--- src/rtl/multicycle_controller.sv ---
// Multicycle RV32I control FSM: sequences fetch/decode/execute/memory/writeback
// over a shared ALU and a single memory port, with illegal-instruction trapping.
module multicycle_controller #(
    parameter int CNT_W           = 32,
    parameter bit MEM_HANDSHAKE   = 1'b1,
    parameter bit HALT_ON_ILLEGAL = 1'b1
) (
    input  logic             clk,
    input  logic             rst_n,
    input  logic [31:0]      inst,
    input  logic             zero,
    input  logic             lt,
    input  logic             ltu,
    input  logic             mem_ready,
    output logic             mem_req,
    output logic             dmem_we,
    output logic             adr_src,
    output logic             ir_we,
    output logic             pc_we,
    output logic             pc_src,
    output logic [1:0]       alu_src_a,
    output logic [1:0]       alu_src_b,
    output logic [3:0]       alu_control,
    output logic [2:0]       sel_ext,
    output logic [1:0]       result_src,
    output logic             rf_we,
    output logic             illegal,
    output logic [3:0]       state,
    output logic [CNT_W-1:0] instret
);

    typedef enum logic [3:0] {
        S_FETCH  = 4'd0,  S_DECODE = 4'd1,  S_MEMADR = 4'd2,  S_MEMRD = 4'd3,
        S_MEMWB  = 4'd4,  S_MEMWR  = 4'd5,  S_EXR    = 4'd6,  S_EXI   = 4'd7,
        S_ALUWB  = 4'd8,  S_BRANCH = 4'd9,  S_JAL    = 4'd10, S_LUI   = 4'd11,
        S_AUIPC  = 4'd12, S_TRAP   = 4'd14
    } state_t;

    localparam logic [6:0] OP_LOAD   = 7'b0000011;
    localparam logic [6:0] OP_STORE  = 7'b0100011;
    localparam logic [6:0] OP_RTYPE  = 7'b0110011;
    localparam logic [6:0] OP_ITYPE  = 7'b0010011;
    localparam logic [6:0] OP_BRANCH = 7'b1100011;
    localparam logic [6:0] OP_JAL    = 7'b1101111;
    localparam logic [6:0] OP_JALR   = 7'b1100111;
    localparam logic [6:0] OP_LUI    = 7'b0110111;
    localparam logic [6:0] OP_AUIPC  = 7'b0010111;
    localparam logic [6:0] F7_BASE   = 7'b0000000;
    localparam logic [6:0] F7_ALT    = 7'b0100000;

    localparam logic [3:0] ALU_ADD  = 4'd0;
    localparam logic [3:0] ALU_SUB  = 4'd1;
    localparam logic [3:0] ALU_AND  = 4'd2;
    localparam logic [3:0] ALU_OR   = 4'd3;
    localparam logic [3:0] ALU_XOR  = 4'd4;
    localparam logic [3:0] ALU_SLT  = 4'd5;
    localparam logic [3:0] ALU_SLTU = 4'd6;
    localparam logic [3:0] ALU_SLL  = 4'd7;
    localparam logic [3:0] ALU_SRL  = 4'd8;
    localparam logic [3:0] ALU_SRA  = 4'd9;
    localparam logic [3:0] ALU_PASSB = 4'd10;

    localparam logic [2:0] EXT_I = 3'd0;
    localparam logic [2:0] EXT_S = 3'd1;
    localparam logic [2:0] EXT_B = 3'd2;
    localparam logic [2:0] EXT_J = 3'd3;
    localparam logic [2:0] EXT_U = 3'd4;

    function automatic logic [3:0] alu_op(input logic [2:0] f3, input logic sub_sel,
                                          input logic sra_sel);
        logic [3:0] op;
        case (f3)
            3'b000:  op = sub_sel ? ALU_SUB : ALU_ADD;
            3'b001:  op = ALU_SLL;
            3'b010:  op = ALU_SLT;
            3'b011:  op = ALU_SLTU;
            3'b100:  op = ALU_XOR;
            3'b101:  op = sra_sel ? ALU_SRA : ALU_SRL;
            3'b110:  op = ALU_OR;
            3'b111:  op = ALU_AND;
            default: op = ALU_ADD;
        endcase
        return op;
    endfunction

    function automatic logic r_illegal(input logic [2:0] f3, input logic [6:0] f7);
        return ((f7 != F7_BASE) && (f7 != F7_ALT)) ||
               ((f7 == F7_ALT) && (f3 != 3'b000) && (f3 != 3'b101));
    endfunction

    function automatic logic branch_taken(input logic [2:0] f3, input logic z,
                                          input logic l, input logic lu);
        logic t;
        case (f3)
            3'b000:  t = z;
            3'b001:  t = ~z;
            3'b100:  t = l;
            3'b101:  t = ~l;
            3'b110:  t = lu;
            3'b111:  t = ~lu;
            default: t = 1'b0;
        endcase
        return t;
    endfunction

    state_t           state_r, next_s;
    logic [CNT_W-1:0] instret_r;
    logic             retire_s, fin_s, ready_s;
    logic             mem_req_s, dmem_we_s, adr_src_s, ir_we_s, pc_we_s, pc_src_s;
    logic             rf_we_s, illegal_s;
    logic [1:0]       alu_src_a_s, alu_src_b_s, result_src_s;
    logic [3:0]       alu_control_s;
    logic [2:0]       sel_ext_s;

    logic [6:0] opcode_s, funct7_s;
    logic [2:0] funct3_s;
    logic       unused_s;

    assign opcode_s = inst[6:0];
    assign funct3_s = inst[14:12];
    assign funct7_s = inst[31:25];
    assign unused_s = ^{inst[24:15], inst[11:7]};
    assign ready_s  = MEM_HANDSHAKE ? mem_ready : 1'b1;

    // State register and retired-instruction counter.
    always_ff @(posedge clk or negedge rst_n) begin
        if (!rst_n) begin
            state_r   <= S_FETCH;
            instret_r <= '0;
        end else begin
            state_r <= next_s;
            if (retire_s) begin
                instret_r <= instret_r + CNT_W'(1);
            end
        end
    end

    // Next-state and Moore control decode.
    always_comb begin
        next_s        = state_r;
        mem_req_s     = 1'b0;
        dmem_we_s     = 1'b0;
        adr_src_s     = 1'b0;
        ir_we_s       = 1'b0;
        pc_we_s       = 1'b0;
        pc_src_s      = 1'b0;
        alu_src_a_s   = 2'b00;
        alu_src_b_s   = 2'b00;
        alu_control_s = ALU_ADD;
        sel_ext_s     = EXT_I;
        result_src_s  = 2'b00;
        rf_we_s       = 1'b0;
        illegal_s     = 1'b0;
        fin_s         = 1'b0;
        case (state_r)
            S_FETCH: begin
                mem_req_s   = 1'b1;
                alu_src_b_s = 2'b10;
                if (ready_s) begin
                    ir_we_s = 1'b1;
                    pc_we_s = 1'b1;
                    next_s  = S_DECODE;
                end else begin
                    next_s  = S_FETCH;
                end
            end
            S_DECODE: begin
                alu_src_b_s = 2'b01;
                if (opcode_s == OP_JALR) begin
                    alu_src_a_s = 2'b10;
                    sel_ext_s   = EXT_I;
                end else begin
                    alu_src_a_s = 2'b01;
                    if (opcode_s == OP_BRANCH) begin
                        sel_ext_s = EXT_B;
                    end else if (opcode_s == OP_JAL) begin
                        sel_ext_s = EXT_J;
                    end else begin
                        sel_ext_s = EXT_I;
                    end
                end
                case (opcode_s)
                    OP_LOAD, OP_STORE: next_s = S_MEMADR;
                    OP_RTYPE:          next_s = S_EXR;
                    OP_ITYPE:          next_s = S_EXI;
                    OP_BRANCH:         next_s = S_BRANCH;
                    OP_JAL, OP_JALR:   next_s = S_JAL;
                    OP_LUI:            next_s = S_LUI;
                    OP_AUIPC:          next_s = S_AUIPC;
                    default:           next_s = S_TRAP;
                endcase
            end
            S_MEMADR: begin
                alu_src_a_s = 2'b10;
                alu_src_b_s = 2'b01;
                if (opcode_s == OP_STORE) begin
                    sel_ext_s = EXT_S;
                    next_s    = S_MEMWR;
                end else begin
                    sel_ext_s = EXT_I;
                    next_s    = S_MEMRD;
                end
            end
            S_MEMRD: begin
                mem_req_s = 1'b1;
                adr_src_s = 1'b1;
                next_s    = ready_s ? S_MEMWB : S_MEMRD;
            end
            S_MEMWB: begin
                result_src_s = 2'b01;
                rf_we_s      = 1'b1;
                fin_s        = 1'b1;
                next_s       = S_FETCH;
            end
            S_MEMWR: begin
                mem_req_s = 1'b1;
                dmem_we_s = 1'b1;
                adr_src_s = 1'b1;
                fin_s     = 1'b1;
                next_s    = ready_s ? S_FETCH : S_MEMWR;
            end
            S_EXR: begin
                alu_src_a_s   = 2'b10;
                alu_control_s = alu_op(funct3_s, funct7_s == F7_ALT, funct7_s == F7_ALT);
                next_s        = r_illegal(funct3_s, funct7_s) ? S_TRAP : S_ALUWB;
            end
            S_EXI: begin
                alu_src_a_s   = 2'b10;
                alu_src_b_s   = 2'b01;
                alu_control_s = alu_op(funct3_s, 1'b0, inst[30]);
                next_s        = S_ALUWB;
            end
            S_ALUWB: begin
                rf_we_s = 1'b1;
                fin_s   = 1'b1;
                next_s  = S_FETCH;
            end
            S_BRANCH: begin
                alu_src_a_s   = 2'b10;
                alu_control_s = ALU_SUB;
                pc_src_s      = 1'b1;
                // funct3 010/011 are not branch conditions in RV32I.
                if ((funct3_s == 3'b010) || (funct3_s == 3'b011)) begin
                    next_s = S_TRAP;
                end else begin
                    pc_we_s = branch_taken(funct3_s, zero, lt, ltu);
                    fin_s   = 1'b1;
                    next_s  = S_FETCH;
                end
            end
            S_JAL: begin
                alu_src_a_s  = 2'b01;
                alu_src_b_s  = 2'b10;
                result_src_s = 2'b10;
                rf_we_s      = 1'b1;
                pc_we_s      = 1'b1;
                pc_src_s     = 1'b1;
                fin_s        = 1'b1;
                next_s       = S_FETCH;
            end
            S_LUI: begin
                alu_src_b_s   = 2'b01;
                sel_ext_s     = EXT_U;
                alu_control_s = ALU_PASSB;
                result_src_s  = 2'b10;
                rf_we_s       = 1'b1;
                fin_s         = 1'b1;
                next_s        = S_FETCH;
            end
            S_AUIPC: begin
                alu_src_a_s  = 2'b01;
                alu_src_b_s  = 2'b01;
                sel_ext_s    = EXT_U;
                result_src_s = 2'b10;
                rf_we_s      = 1'b1;
                fin_s        = 1'b1;
                next_s       = S_FETCH;
            end
            S_TRAP: begin
                illegal_s = 1'b1;
                if (HALT_ON_ILLEGAL) begin
                    next_s = S_TRAP;
                end else begin
                    next_s = S_FETCH;
                end
            end
            default: begin
                next_s = S_TRAP;
            end
        endcase
        retire_s = fin_s & (next_s == S_FETCH);
    end

    // Controls are held inactive for as long as reset is asserted.
    always_comb begin
        if (rst_n) begin
            mem_req     = mem_req_s;
            dmem_we     = dmem_we_s;
            adr_src     = adr_src_s;
            ir_we       = ir_we_s;
            pc_we       = pc_we_s;
            pc_src      = pc_src_s;
            alu_src_a   = alu_src_a_s;
            alu_src_b   = alu_src_b_s;
            alu_control = alu_control_s;
            sel_ext     = sel_ext_s;
            result_src  = result_src_s;
            rf_we       = rf_we_s;
            illegal     = illegal_s;
        end else begin
            mem_req     = 1'b0;
            dmem_we     = 1'b0;
            adr_src     = 1'b0;
            ir_we       = 1'b0;
            pc_we       = 1'b0;
            pc_src      = 1'b0;
            alu_src_a   = 2'b00;
            alu_src_b   = 2'b00;
            alu_control = 4'd0;
            sel_ext     = 3'd0;
            result_src  = 2'b00;
            rf_we       = 1'b0;
            illegal     = 1'b0;
        end
    end

    assign state   = state_r;
    assign instret = instret_r;

endmodule
--- config.mk ---
export PLATFORM = ihp-sg13g2
export DESIGN_NAME = multicycle_controller
export DESIGN_NICKNAME = d
export VERILOG_FILES = /design/src/rtl/multicycle_controller.sv
export SDC_FILE = /design/constraint.sdc
export NUM_CORES = 1
export LEC_CHECK = 0
export ABC_AREA = 1
export ABC_CLOCK_PERIOD_IN_PS = 1600
export BUFFER_PORTS_ARGS = -buffer_cell sg13g2_buf_4
export CORE_ASPECT_RATIO = 0.5
export CORE_MARGIN = 20
export CORE_UTILIZATION = 30
export DETAILED_ROUTE_END_ITERATION = 8
export PLACE_DENSITY = 0.56
export SYNTH_ARGS = -nofsm -noshare
export SYNTH_HDL_FRONTEND = slang
export SYNTH_SLANG_ARGS = --single-unit
export TNS_END_PERCENT = 100
--- constraint.sdc ---
create_clock -name clk -period 1.6 [get_ports clk]
set_input_delay 0 -clock clk [delete_from_list [all_inputs] [get_ports clk]]
set_output_delay 0 -clock clk [all_outputs]
set_load 0.05 [all_outputs]
==> flow_metrics.py, run 1 <==
metrics = {
    "run_status": {
        "outcome": "finished with violations",
        "violations": "negative setup slack",
    },
    "detailed_routing": {
        "via_per_inst": 5.26,
        "drtPass1Iterations": 4,
        "avgRoutedWirePerCell_um": 22.7,
        "drt_wl_total_mm": 9.49,
        "drtIter0Drc": 85,
        "drc_errors": 0,
        "vias": 2198,
        "drtAntennaViolNets": 0,
    },
    "timing": {
        "fmax_ghz": 0.624,
        "fin_crit_ps": 1600,
        "setup_viol_count_final": 1,
        "finalMaxSlewViolations": 0,
        "worst_pin_slew_ps": 229,
        "hold_violations": 0,
        "drv_fanout": 0,
        "fin_crit_sh_pct": 100,
        "clock_skew_ps": 2.50,
        "slew_headroom_pct": 90.9,
        "rsz0062_at_grt": "yes",
        "hold_ws_ps": 113,
        "worst_slack_ps": -1.54,
    },
    "synth": {
        "synth_fp_nets": 323,
        "synth_area_um2": 3950,
        "syn_inst": 285,
        "synth_seq_cells": 36,
        "synth_ff_type": "dfrbpq_1",
        "synth_cell_types": 26,
        "ys_seq_area_share_pct": 44.6,
        "synth_warnings": 1,
        "syn_avg_cell_area_um2": 13.9,
    },
    "cells_and_area": {
        "insertedDiodeCount": 0,
        "final_area_um2": 5680,
        "multi_input_area_um2": 1940,
        "register_area_um2": 1780,
        "layout-drive-gt1-share_pct": 29.9,
        "layout_common_cells": "79 x buf_4, 48 x inv_1, 40 x buf_1",
        "layout.nets": 451,
        "final_common_cell": "buf_4",
        "final.fill_count": 750,
        "syn_to_final_growth_pct": 43.8,
    },
    "global_route": {
        "first_global_vias": 2348,
        "top_usage_layer": "Metal2",
        "antenna_found_initial": 0,
        "grt_pass1_wl_mm": 14.9,
        "grt_util_metal3_pct": 8.49,
        "grt_usage_pct": 5.27,
        "grt_overflow": 0,
        "use_metal2_pct": 13.3,
        "gr-usage-metal4_pct": 0,
        "grt_max_degree": 9,
    },
    "critical_path": {
        "worst_ep_required_time_ps": 1640,
        "worstPathMaxFanout": 6,
        "critPathMaxStageDelay_ps": 220,
        "cp_slowest_cell": "dfrbpq_2",
        "start_kind": "flip-flop",
        "path_cells": "inv_1, nand2_2, nor2_1, o21ai_1, nand2_2, nor3_2, buf_2, nand3_1, nor2b_1, inv_1, nor3_2, nand3_1, xnor2_1",
        "worstPathArrival_ps": 1650,
        "cp-end-kind": "flip-flop",
        "crit_type": "flip-flop to flip-flop",
    },
    "clock_tree": {
        "cts_made_buffers": 9,
        "cts_hold_buffers": 0,
        "clk_pin_slew_ps": 30,
        "htree_num_levels": 3,
        "cts_buffer_depth": 2,
        "clkLatencyLatePin_ps": 170,
        "root_buffer": "buf_8",
        "cts_tree": "built",
        "cts.sinks": 36,
    },
    "pwr": {
        "peakVddDrop_mv": 7.63,
        "leakage_uw": 0.447,
        "power_density_nw_per_um2": 630,
    },
    "floorplan": {
        "die_x_um": 202,
        "initial_core_util_pct": 32.3,
        "ioPinCount": 95,
        "core-area_um2": 12200,
        "die_h_um": 121,
        "die_area_um2": 24500,
        "rows": 20,
        "nWellTaps": 0,
    },
    "flow_run": {
        "max-cap-violations": 0,
    },
    "placed_design": {
        "dp_hpwl_mm": 7.97,
        "post_dp_cell_area_um2": 5310,
        "port_buffers": 79,
        "gp_congestion": 0.557,
    },
    "worst_hold_path": {
        "hold_class": "input pin to flip-flop",
    },
}
## cells in the mapped netlist, types with 2 or more instances
cell,instances,area (um2)
nor3_1,11,99.8
a21oi_1,20,181
nor2b_1,9,81.6
nor2_1,42,305
dfrbpq_1,36,1760
a22oi_1,3,32.5
inv_1,44,240
inv_4,2,21.8
xnor2_1,15,218
nand3b_1,2,25.4
nor2_2,4,43.5
nor4_1,3,32.7
o21ai_1,13,118
a21o_1,3,38.1
nand2b_1,6,54.4
nand3_1,18,163
nand2_1,26,189
nor3_2,3,49.0
nand4_1,4,43.5
xor2_1,8,116
nand2_2,7,76.2
or2_1,2,18.1
## repair_timing
action                     4_1_cts  5_1_grt
setup buffers                    2       11
setup endpoints to repair        3       12
pin swaps                        0        4
gates resized for setup          2        4
## flip-flops by register name, indices dropped and copies added, names as in the netlist
| register | flops |
|---|---|
| state | 4 |
| instret | 32 |
## routing by layer
| layer | share of wire, % | routed length [um] |
|---|---|---|
| Metal3 | 44 | 4180 |
| Metal2 | 55 | 5260 |
| Metal4 | 0.54 | 51 |
| Metal5 | 0 | 0 |
## final timing paths
path                             from     endpoint  slack (ps)  cells after the start
setup / recovery             state[1]  instret[31]          -2                     13
hold / removal              mem_ready     state[1]         110                      4
setup reg to reg             state[1]  instret[31]          -2                     13
hold reg to reg            instret[5]   instret[5]         290                      1
max in group asynchronous       rst_n   instret[5]         800                      4
min in group asynchronous       rst_n     state[2]         210                      2
## through the flow
stage          setup TNS (ps)  cells  util [%]  total power [uW]  setup slack, ps
2_1_floorplan            -619    285         -              2320             -199
3_3_place_gp                0    390      43.5              2850             38.3
3_5_place_dp            -84.7    390      43.5              2860            -33.4
4_1_cts                 -4.18    408      45.7              3570            -4.18
5_1_grt                  -827    418      46.5              3750             -160
6_report                -1.54    418      46.5              3580            -1.54
## cells by family (layout without fill, tap and decap cells)
logic type | Yosys count | after routing | share of synthesized area, %
xor gates and xnor gates | 23 | 23 | 8.45
DFF | 36 | 36 | 44.6
AOI/OAI and AO/OA | 39 | 39 | 9.36
and+or+nand+nor | 139 | 139 | 30.6
buffers and inverters | 48 | 181 | 6.98
## power breakdown
group          internal, uW  switching, uW
registers              1420           90.1
logic                   517            863
clock network           441            252
## final cells by class
cell class	count	area share [%]
inverter	47	4.73
multi-input combinational	201	34.2
clock inverter	4	0.383
clock buffer	12	4.12
timing repair buffer	118	25.2
sequential	36	31.4
## critical path, delay by kind of cell, from the launching register on
kind / cells / cell delay, ps
AND/OR/NAND/NOR: 8 / 790
buffers and inverters: 3 / 250
flip-flops: 1 / 220
XOR/XNOR: 1 / 130
AO/OA/AOI/OAI: 1 / 120
No activity file was read; power rests on OpenSTA's default activity.
==> inputs of run 2 (changes only) <==
ABC_CLOCK_PERIOD_IN_PS = 1800   (was 1600)
CORE_UTILIZATION = 50   (was 30)
GPL_TIMING_DRIVEN = 1   (was not set)
PLACE_DENSITY = 0.82   (was 0.56)
clock period = 1.8 ns   (was 1.6 ns; I/O delays follow)
==> run 2 against run 1 <==
- the run now ends clean
- die area is 30% lower
- non-clock buffer count is 19 lower
- sequential power is 11% lower
- fmax is 7.9% lower
==> flow_metrics.py, run 2 (synthesized netlist as in run 1, its figures left out) <==
metrics = {
    "global_route": {
        "grt_pass1_wl_mm": 14.5,
        "grt_overflow": 0,
        "grt_max_degree": 9,
        "grt_usage_pct": 7.30,
        "antenna_found_initial": 0,
        "first_global_vias": 2310,
    },
    "critical_path": {
        "critPathMaxStageDelay_ps": 210,
        "worst_ep_required_time_ps": 1900,
        "path_cells": "inv_4, nor2_2, nand2_2, o21ai_1, nor2b_1, nor3_2, nand4_1, nor3_2, nand3_1, buf_2, nor2_2, nand3_1, nand2_1, nand2_1",
        "r2r_setup_slack_ps": 60,
        "worstPathArrival_ps": 1840,
        "r2r_cells": 14,
        "start_kind": "flip-flop",
        "cp_slowest_cell": "dfrbpq_2",
        "crit_type": "flip-flop to flip-flop",
        "worstPathMaxFanout": 4,
        "cp-end-kind": "flip-flop",
    },
    "detailed_routing": {
        "vias": 2180,
        "drtPass1Iterations": 4,
        "avgRoutedWirePerCell_um": 22.3,
        "drtIter0Drc": 140,
        "via_per_inst": 5.48,
        "drtAntennaViolNets": 0,
        "drt_wl_total_mm": 8.89,
        "drc_errors": 0,
    },
    "clock_tree": {
        "cts_tree": "built",
        "root_buffer": "buf_4",
        "cts_made_buffers": 9,
        "cts_buffer_depth": 2,
        "clkLatencyLatePin_ps": 220,
        "clk_pin_slew_ps": 40,
        "cts.sinks": 36,
        "htree_num_levels": 3,
    },
    "pwr": {
        "p_clk_share_pct": 13.3,
        "internal-power_uw": 1870,
        "p_comb_share_pct": 40.3,
        "power_density_nw_per_um2": 533,
        "leakage_uw": 0.147,
        "power.switching_uw": 1030,
        "switching_share_pct": 35.4,
        "peakVddDrop_mv": 5.64,
        "seqPwrFrac_pct": 46.4,
    },
    "floorplan": {
        "ioPinCount": 95,
        "core-area_um2": 7100,
        "initial_core_util_pct": 55.6,
        "rows": 15,
        "die_x_um": 166,
        "die_h_um": 103,
        "nWellTaps": 0,
        "die_area_um2": 17000,
    },
    "timing": {
        "finalMaxSlewViolations": 0,
        "rsz0062_at_grt": "yes",
        "worst_slack_ps": 60.7,
        "hold_violations": 0,
        "clock_skew_ps": 6.40,
        "fin_crit_ps": 1740,
        "fin_crit_sh_pct": 96.6,
        "slew_headroom_pct": 91.0,
        "setup_viol_count_final": 0,
        "fmax_ghz": 0.575,
        "drv_fanout": 0,
        "worst_pin_slew_ps": 227,
    },
    "placed_design": {
        "dp_hpwl_mm": 7.42,
        "port_buffers": 79,
        "gp_congestion": 0.585,
        "post-place-ws_ps": 62.8,
        "numPlacedInstances": 375,
    },
    "cells_and_area": {
        "final_common_cell": "buf_4",
        "insertedDiodeCount": 0,
        "layout.nets": 432,
        "layout_common_cells": "88 x buf_4, 48 x inv_1, 37 x nor2_1",
        "syn_to_final_growth_pct": 37.7,
        "final_cell_count_no_fill": 398,
        "layout-drive-gt1-share_pct": 30.7,
        "largest_reg_flops": 32,
    },
    "worst_hold_path": {
        "hold_class": "input pin to flip-flop",
        "whs_path_depth": 4,
    },
    "run_status": {
        "outcome": "completed",
    },
    "flow_run": {
        "max-cap-violations": 0,
    },
}
run 2: worst paths after layout:
kind / from / endpoint
worst max-delay path: state[0] / instret[25]
worst min-delay path: inst[4] / state[1]
worst max register to register: state[0] / instret[25]
worst min register to register: instret[31] / instret[31]
max in group asynchronous: rst_n / instret[0]
min in group asynchronous: rst_n / instret[23]
run 2: through the flow:
step	total power, uW	setup TNS, ps	hold slack, ps	instance area [um2]	util [%]
after detailed placement	2500	0	262	5190	73.1
after floorplan	2060	0	97.0	3970	-
final	2900	0	75.0	5440	76.6
after CTS	2880	0	58.0	5360	75.5
after global placement	2460	0	263	5190	73.1
after global routing	3050	-82.9	70.9	5440	76.6
run 2: final cells by class:
cell class / count / area (um2)
multi-input cells: 201 / 1930
flip-flops and latches: 36 / 1780
fillers: 312 / 1660
repair buffers: 99 / 1290
inverters: 47 / 269
clock buffers: 11 / 145
clock inverters: 4 / 21.8
run 2: what timing repair did:
item	CTS	global route
setup buffers	0	8
hold buffers	0	0
gates resized for setup	0	7
endpoints found under the setup margin	0	9
hold endpoints to repair	0	0
run 2: power by group through the flow:
stage	logic, uW	registers (uW)	clock network (uW)
final	1170	1350	386
after global routing	1260	1360	432
after CTS	1140	1350	396
after detailed placement	1140	1360	0
after global placement	1110	1350	0
after floorplan	541	1520	0
run 2: critical path, delay by kind of cell, from the launching register on:
| kind | cells | cell delay, ps |
|---|---|---|
| AOI/OAI and AO/OA | 1 | 110 |
| buffers and inverters | 2 | 180 |
| DFF | 1 | 210 |
| and+or+nand+nor | 11 | 1130 |
run 2: layer usage:
layer	vias to the layer above	global-route usage (%)	wire, um
Metal2	975	19.5	4920
Metal3	46	10.8	3720
Metal1	1159	-	-
Metal5	-	0	0
Metal4	0	0	243
==> inputs of run 3 (changes only) <==
ABC_CLOCK_PERIOD_IN_PS = 1400   (was 1800)
CELL_PAD_IN_SITES_DETAIL_PLACEMENT = 1   (was not set)
CELL_PAD_IN_SITES_GLOBAL_PLACEMENT = 1   (was not set)
CORE_UTILIZATION = 34   (was 50)
PLACE_DENSITY = 0.79   (was 0.82)
clock period = 1.4 ns   (was 1.8 ns; I/O delays follow)
==> run 3 against run 2 <==
- clock power up 110%
- the run now ends with negative setup slack unresolved
- highest routed layer unchanged
- flip-flop and latch count is the same
- critical path type unchanged
- largest power group is now combinational logic
- die area rose by 31%
- design area rose by 13%
- worst hold slack improved by 40 ps
- clock skew decreased by 3.1 ps
- routed wire length grew 38%
- register-to-register slack got worse by 380 ps
==> flow_metrics.py, run 3 (synthesized netlist as in run 1, its figures left out) <==
metrics = {
    "flow_run": {
        "max-cap-violations": 0,
    },
    "cells_and_area": {
        "insertedDiodeCount": 0,
        "syn_to_final_growth_pct": 55.9,
        "layout.nets": 488,
        "layout_common_cells": "80 x buf_4, 59 x buf_1, 45 x inv_1",
        "layout-drive-gt1-share_pct": 36.8,
        "final_common_cell": "buf_4",
        "final_util_pct": 56.4,
        "final_area_um2": 6160,
        "largest_reg_flops": 32,
    },
    "floorplan": {
        "nWellTaps": 0,
        "die_h_um": 116,
        "die_area_um2": 22400,
        "rows": 19,
        "initial_core_util_pct": 36.2,
        "ioPinCount": 95,
        "core-area_um2": 10900,
        "die_x_um": 192,
    },
    "critical_path": {
        "worst_ep_required_time_ps": 1450,
        "crit_start": "state[2]",
        "cp-end-kind": "flip-flop",
        "start_kind": "flip-flop",
        "worstPathArrival_ps": 1770,
        "worstPathMaxFanout": 6,
        "reg2reg_from": "state[2]",
        "crit_type": "flip-flop to flip-flop",
    },
    "global_route": {
        "first_global_vias": 2570,
        "grt_overflow": 0,
        "grt_max_degree": 9,
        "antenna_found_initial": 0,
        "grt_usage_pct": 6.97,
        "grt_pass1_wl_mm": 17.9,
    },
    "timing": {
        "fmax_ghz": 0.581,
        "worst_pin_slew_ps": 257,
        "rsz0062_at_grt": "yes",
        "hold_violations": 0,
        "finalMaxSlewViolations": 0,
        "worst_slack_ps": -321,
        "drv_fanout": 0,
        "setup_viol_count_final": 20,
        "clock_skew_ps": 3.26,
        "fin_crit_sh_pct": 123,
        "fin_crit_ps": 1720,
        "slew_headroom_pct": 89.7,
    },
    "pwr": {
        "switching_share_pct": 34.9,
        "p_clk_share_pct": 17.8,
        "seqPwrFrac_pct": 38.0,
        "leakage_uw": 0.292,
        "power_density_nw_per_um2": 726,
        "internal-power_uw": 2910,
        "p_comb_share_pct": 44.3,
        "peakVddDrop_mv": 14.8,
        "power.switching_uw": 1560,
    },
    "placed_design": {
        "port_buffers": 79,
        "post_dp_cell_area_um2": 5520,
        "dp_hpwl_mm": 9.48,
        "gp_congestion": 0.551,
    },
    "detailed_routing": {
        "drtAntennaViolNets": 0,
        "drtPass1Iterations": 4,
        "drtIter0Drc": 111,
        "drt_wl_total_mm": 12.2,
        "avgRoutedWirePerCell_um": 27.0,
        "via_per_inst": 5.63,
        "vias": 2554,
        "drc_errors": 0,
    },
    "clock_tree": {
        "clk_pin_slew_ps": 30,
        "cts.sinks": 36,
        "root_buffer": "buf_8",
        "cts_made_buffers": 9,
        "htree_num_levels": 3,
        "cts_tree": "built",
        "clkLatencyLatePin_ps": 170,
        "cts_buffer_depth": 2,
    },
    "worst_hold_path": {
        "hold_class": "input pin to flip-flop",
        "hp-start": "inst[5]",
    },
    "run_status": {
        "outcome": "finished with violations",
        "violations": "negative setup slack",
    },
}
[run 3: changes by cell type in the layout (fill, tap and decap cells not counted), moves of 4 or more]
| cell | delta |
|---|---|
| nand2_1 | -6 |
| a21oi_2 | +4 |
| buf_4 | -8 |
| buf_1 | +38 |
| buf_8 | +12 |
| nand2_2 | +6 |
| nor2_2 | +12 |
| nor2_1 | -12 |
| a21oi_1 | -4 |
| buf_2 | +13 |
[run 3: cell type report]
type | instances | area (um2)
fill | 779 | 4770
multi-input combinational | 201 | 2030
timing repair buffer | 155 | 1820
sequential | 36 | 1780
inverter | 47 | 285
clock buffer | 11 | 227
clock inverter | 4 | 21.8
[run 3: routing by layer]
metal	track usage [%]	up-vias	wire length, um
Metal5	0	-	0
Metal3	9.60	65	4680
Metal1	-	1286	-
Metal2	19.2	1203	7250
Metal4	0.139	0	319
[run 3: power by group through the flow]
stage	registers (uW)	logic, uW	clock network (uW)
floorplan	1960	696	0
global placement	1700	1650	0
detailed placement	1710	1700	0
CTS	1690	1790	797
global route	1710	2110	839
finish	1700	1980	794
[run 3: what timing repair did]
| action | CTS | global route |
|---|---|---|
| setup buffers | 12 | 13 |
| hold buffers | 0 | 0 |
| gates resized for setup | 23 | 34 |
| setup endpoints to repair | 21 | 32 |
| pin swaps | 7 | 12 |
| cloned | 0 | 0 |
[run 3: final timing paths]
check | end | slack, ps | depth (start not counted)
max | instret[24] | -320 | 15
min | state[1] | 120 | 4
max reg2reg | instret[24] | -320 | 15
min reg2reg | instret[31] | 290 | 1
max in group asynchronous | instret[3] | 570 | 4
min in group asynchronous | state[0] | 200 | 2
[run 3: critical path, cell delays in order, from the launching register on]
cell      delay, ps
dfrbpq_2        200
inv_1            60
nor2_2           40
nand2_2          50
nand2_2          60
o21ai_1          60
nand2_2          80
nor3_2          140
nand4_1         140
buf_2           120
nor3_2           90
nand3_1         120
buf_4           120
nor3_2          120
buf_1           110
xor2_1           90
[run 3: metrics by stage]
stage	power (uW)	instances	hold slack, ps	setup slack [ps]	TNS [ps]
after floorplan	2650	285	97.0	-399	-2640
after detailed placement	3400	418	266	-241	-2160
after global placement	3350	418	263	-114	-477
after global routing	4660	454	122	-427	-5590
final	4470	454	115	-321	-2750
after CTS	4280	445	119	-173	-1360
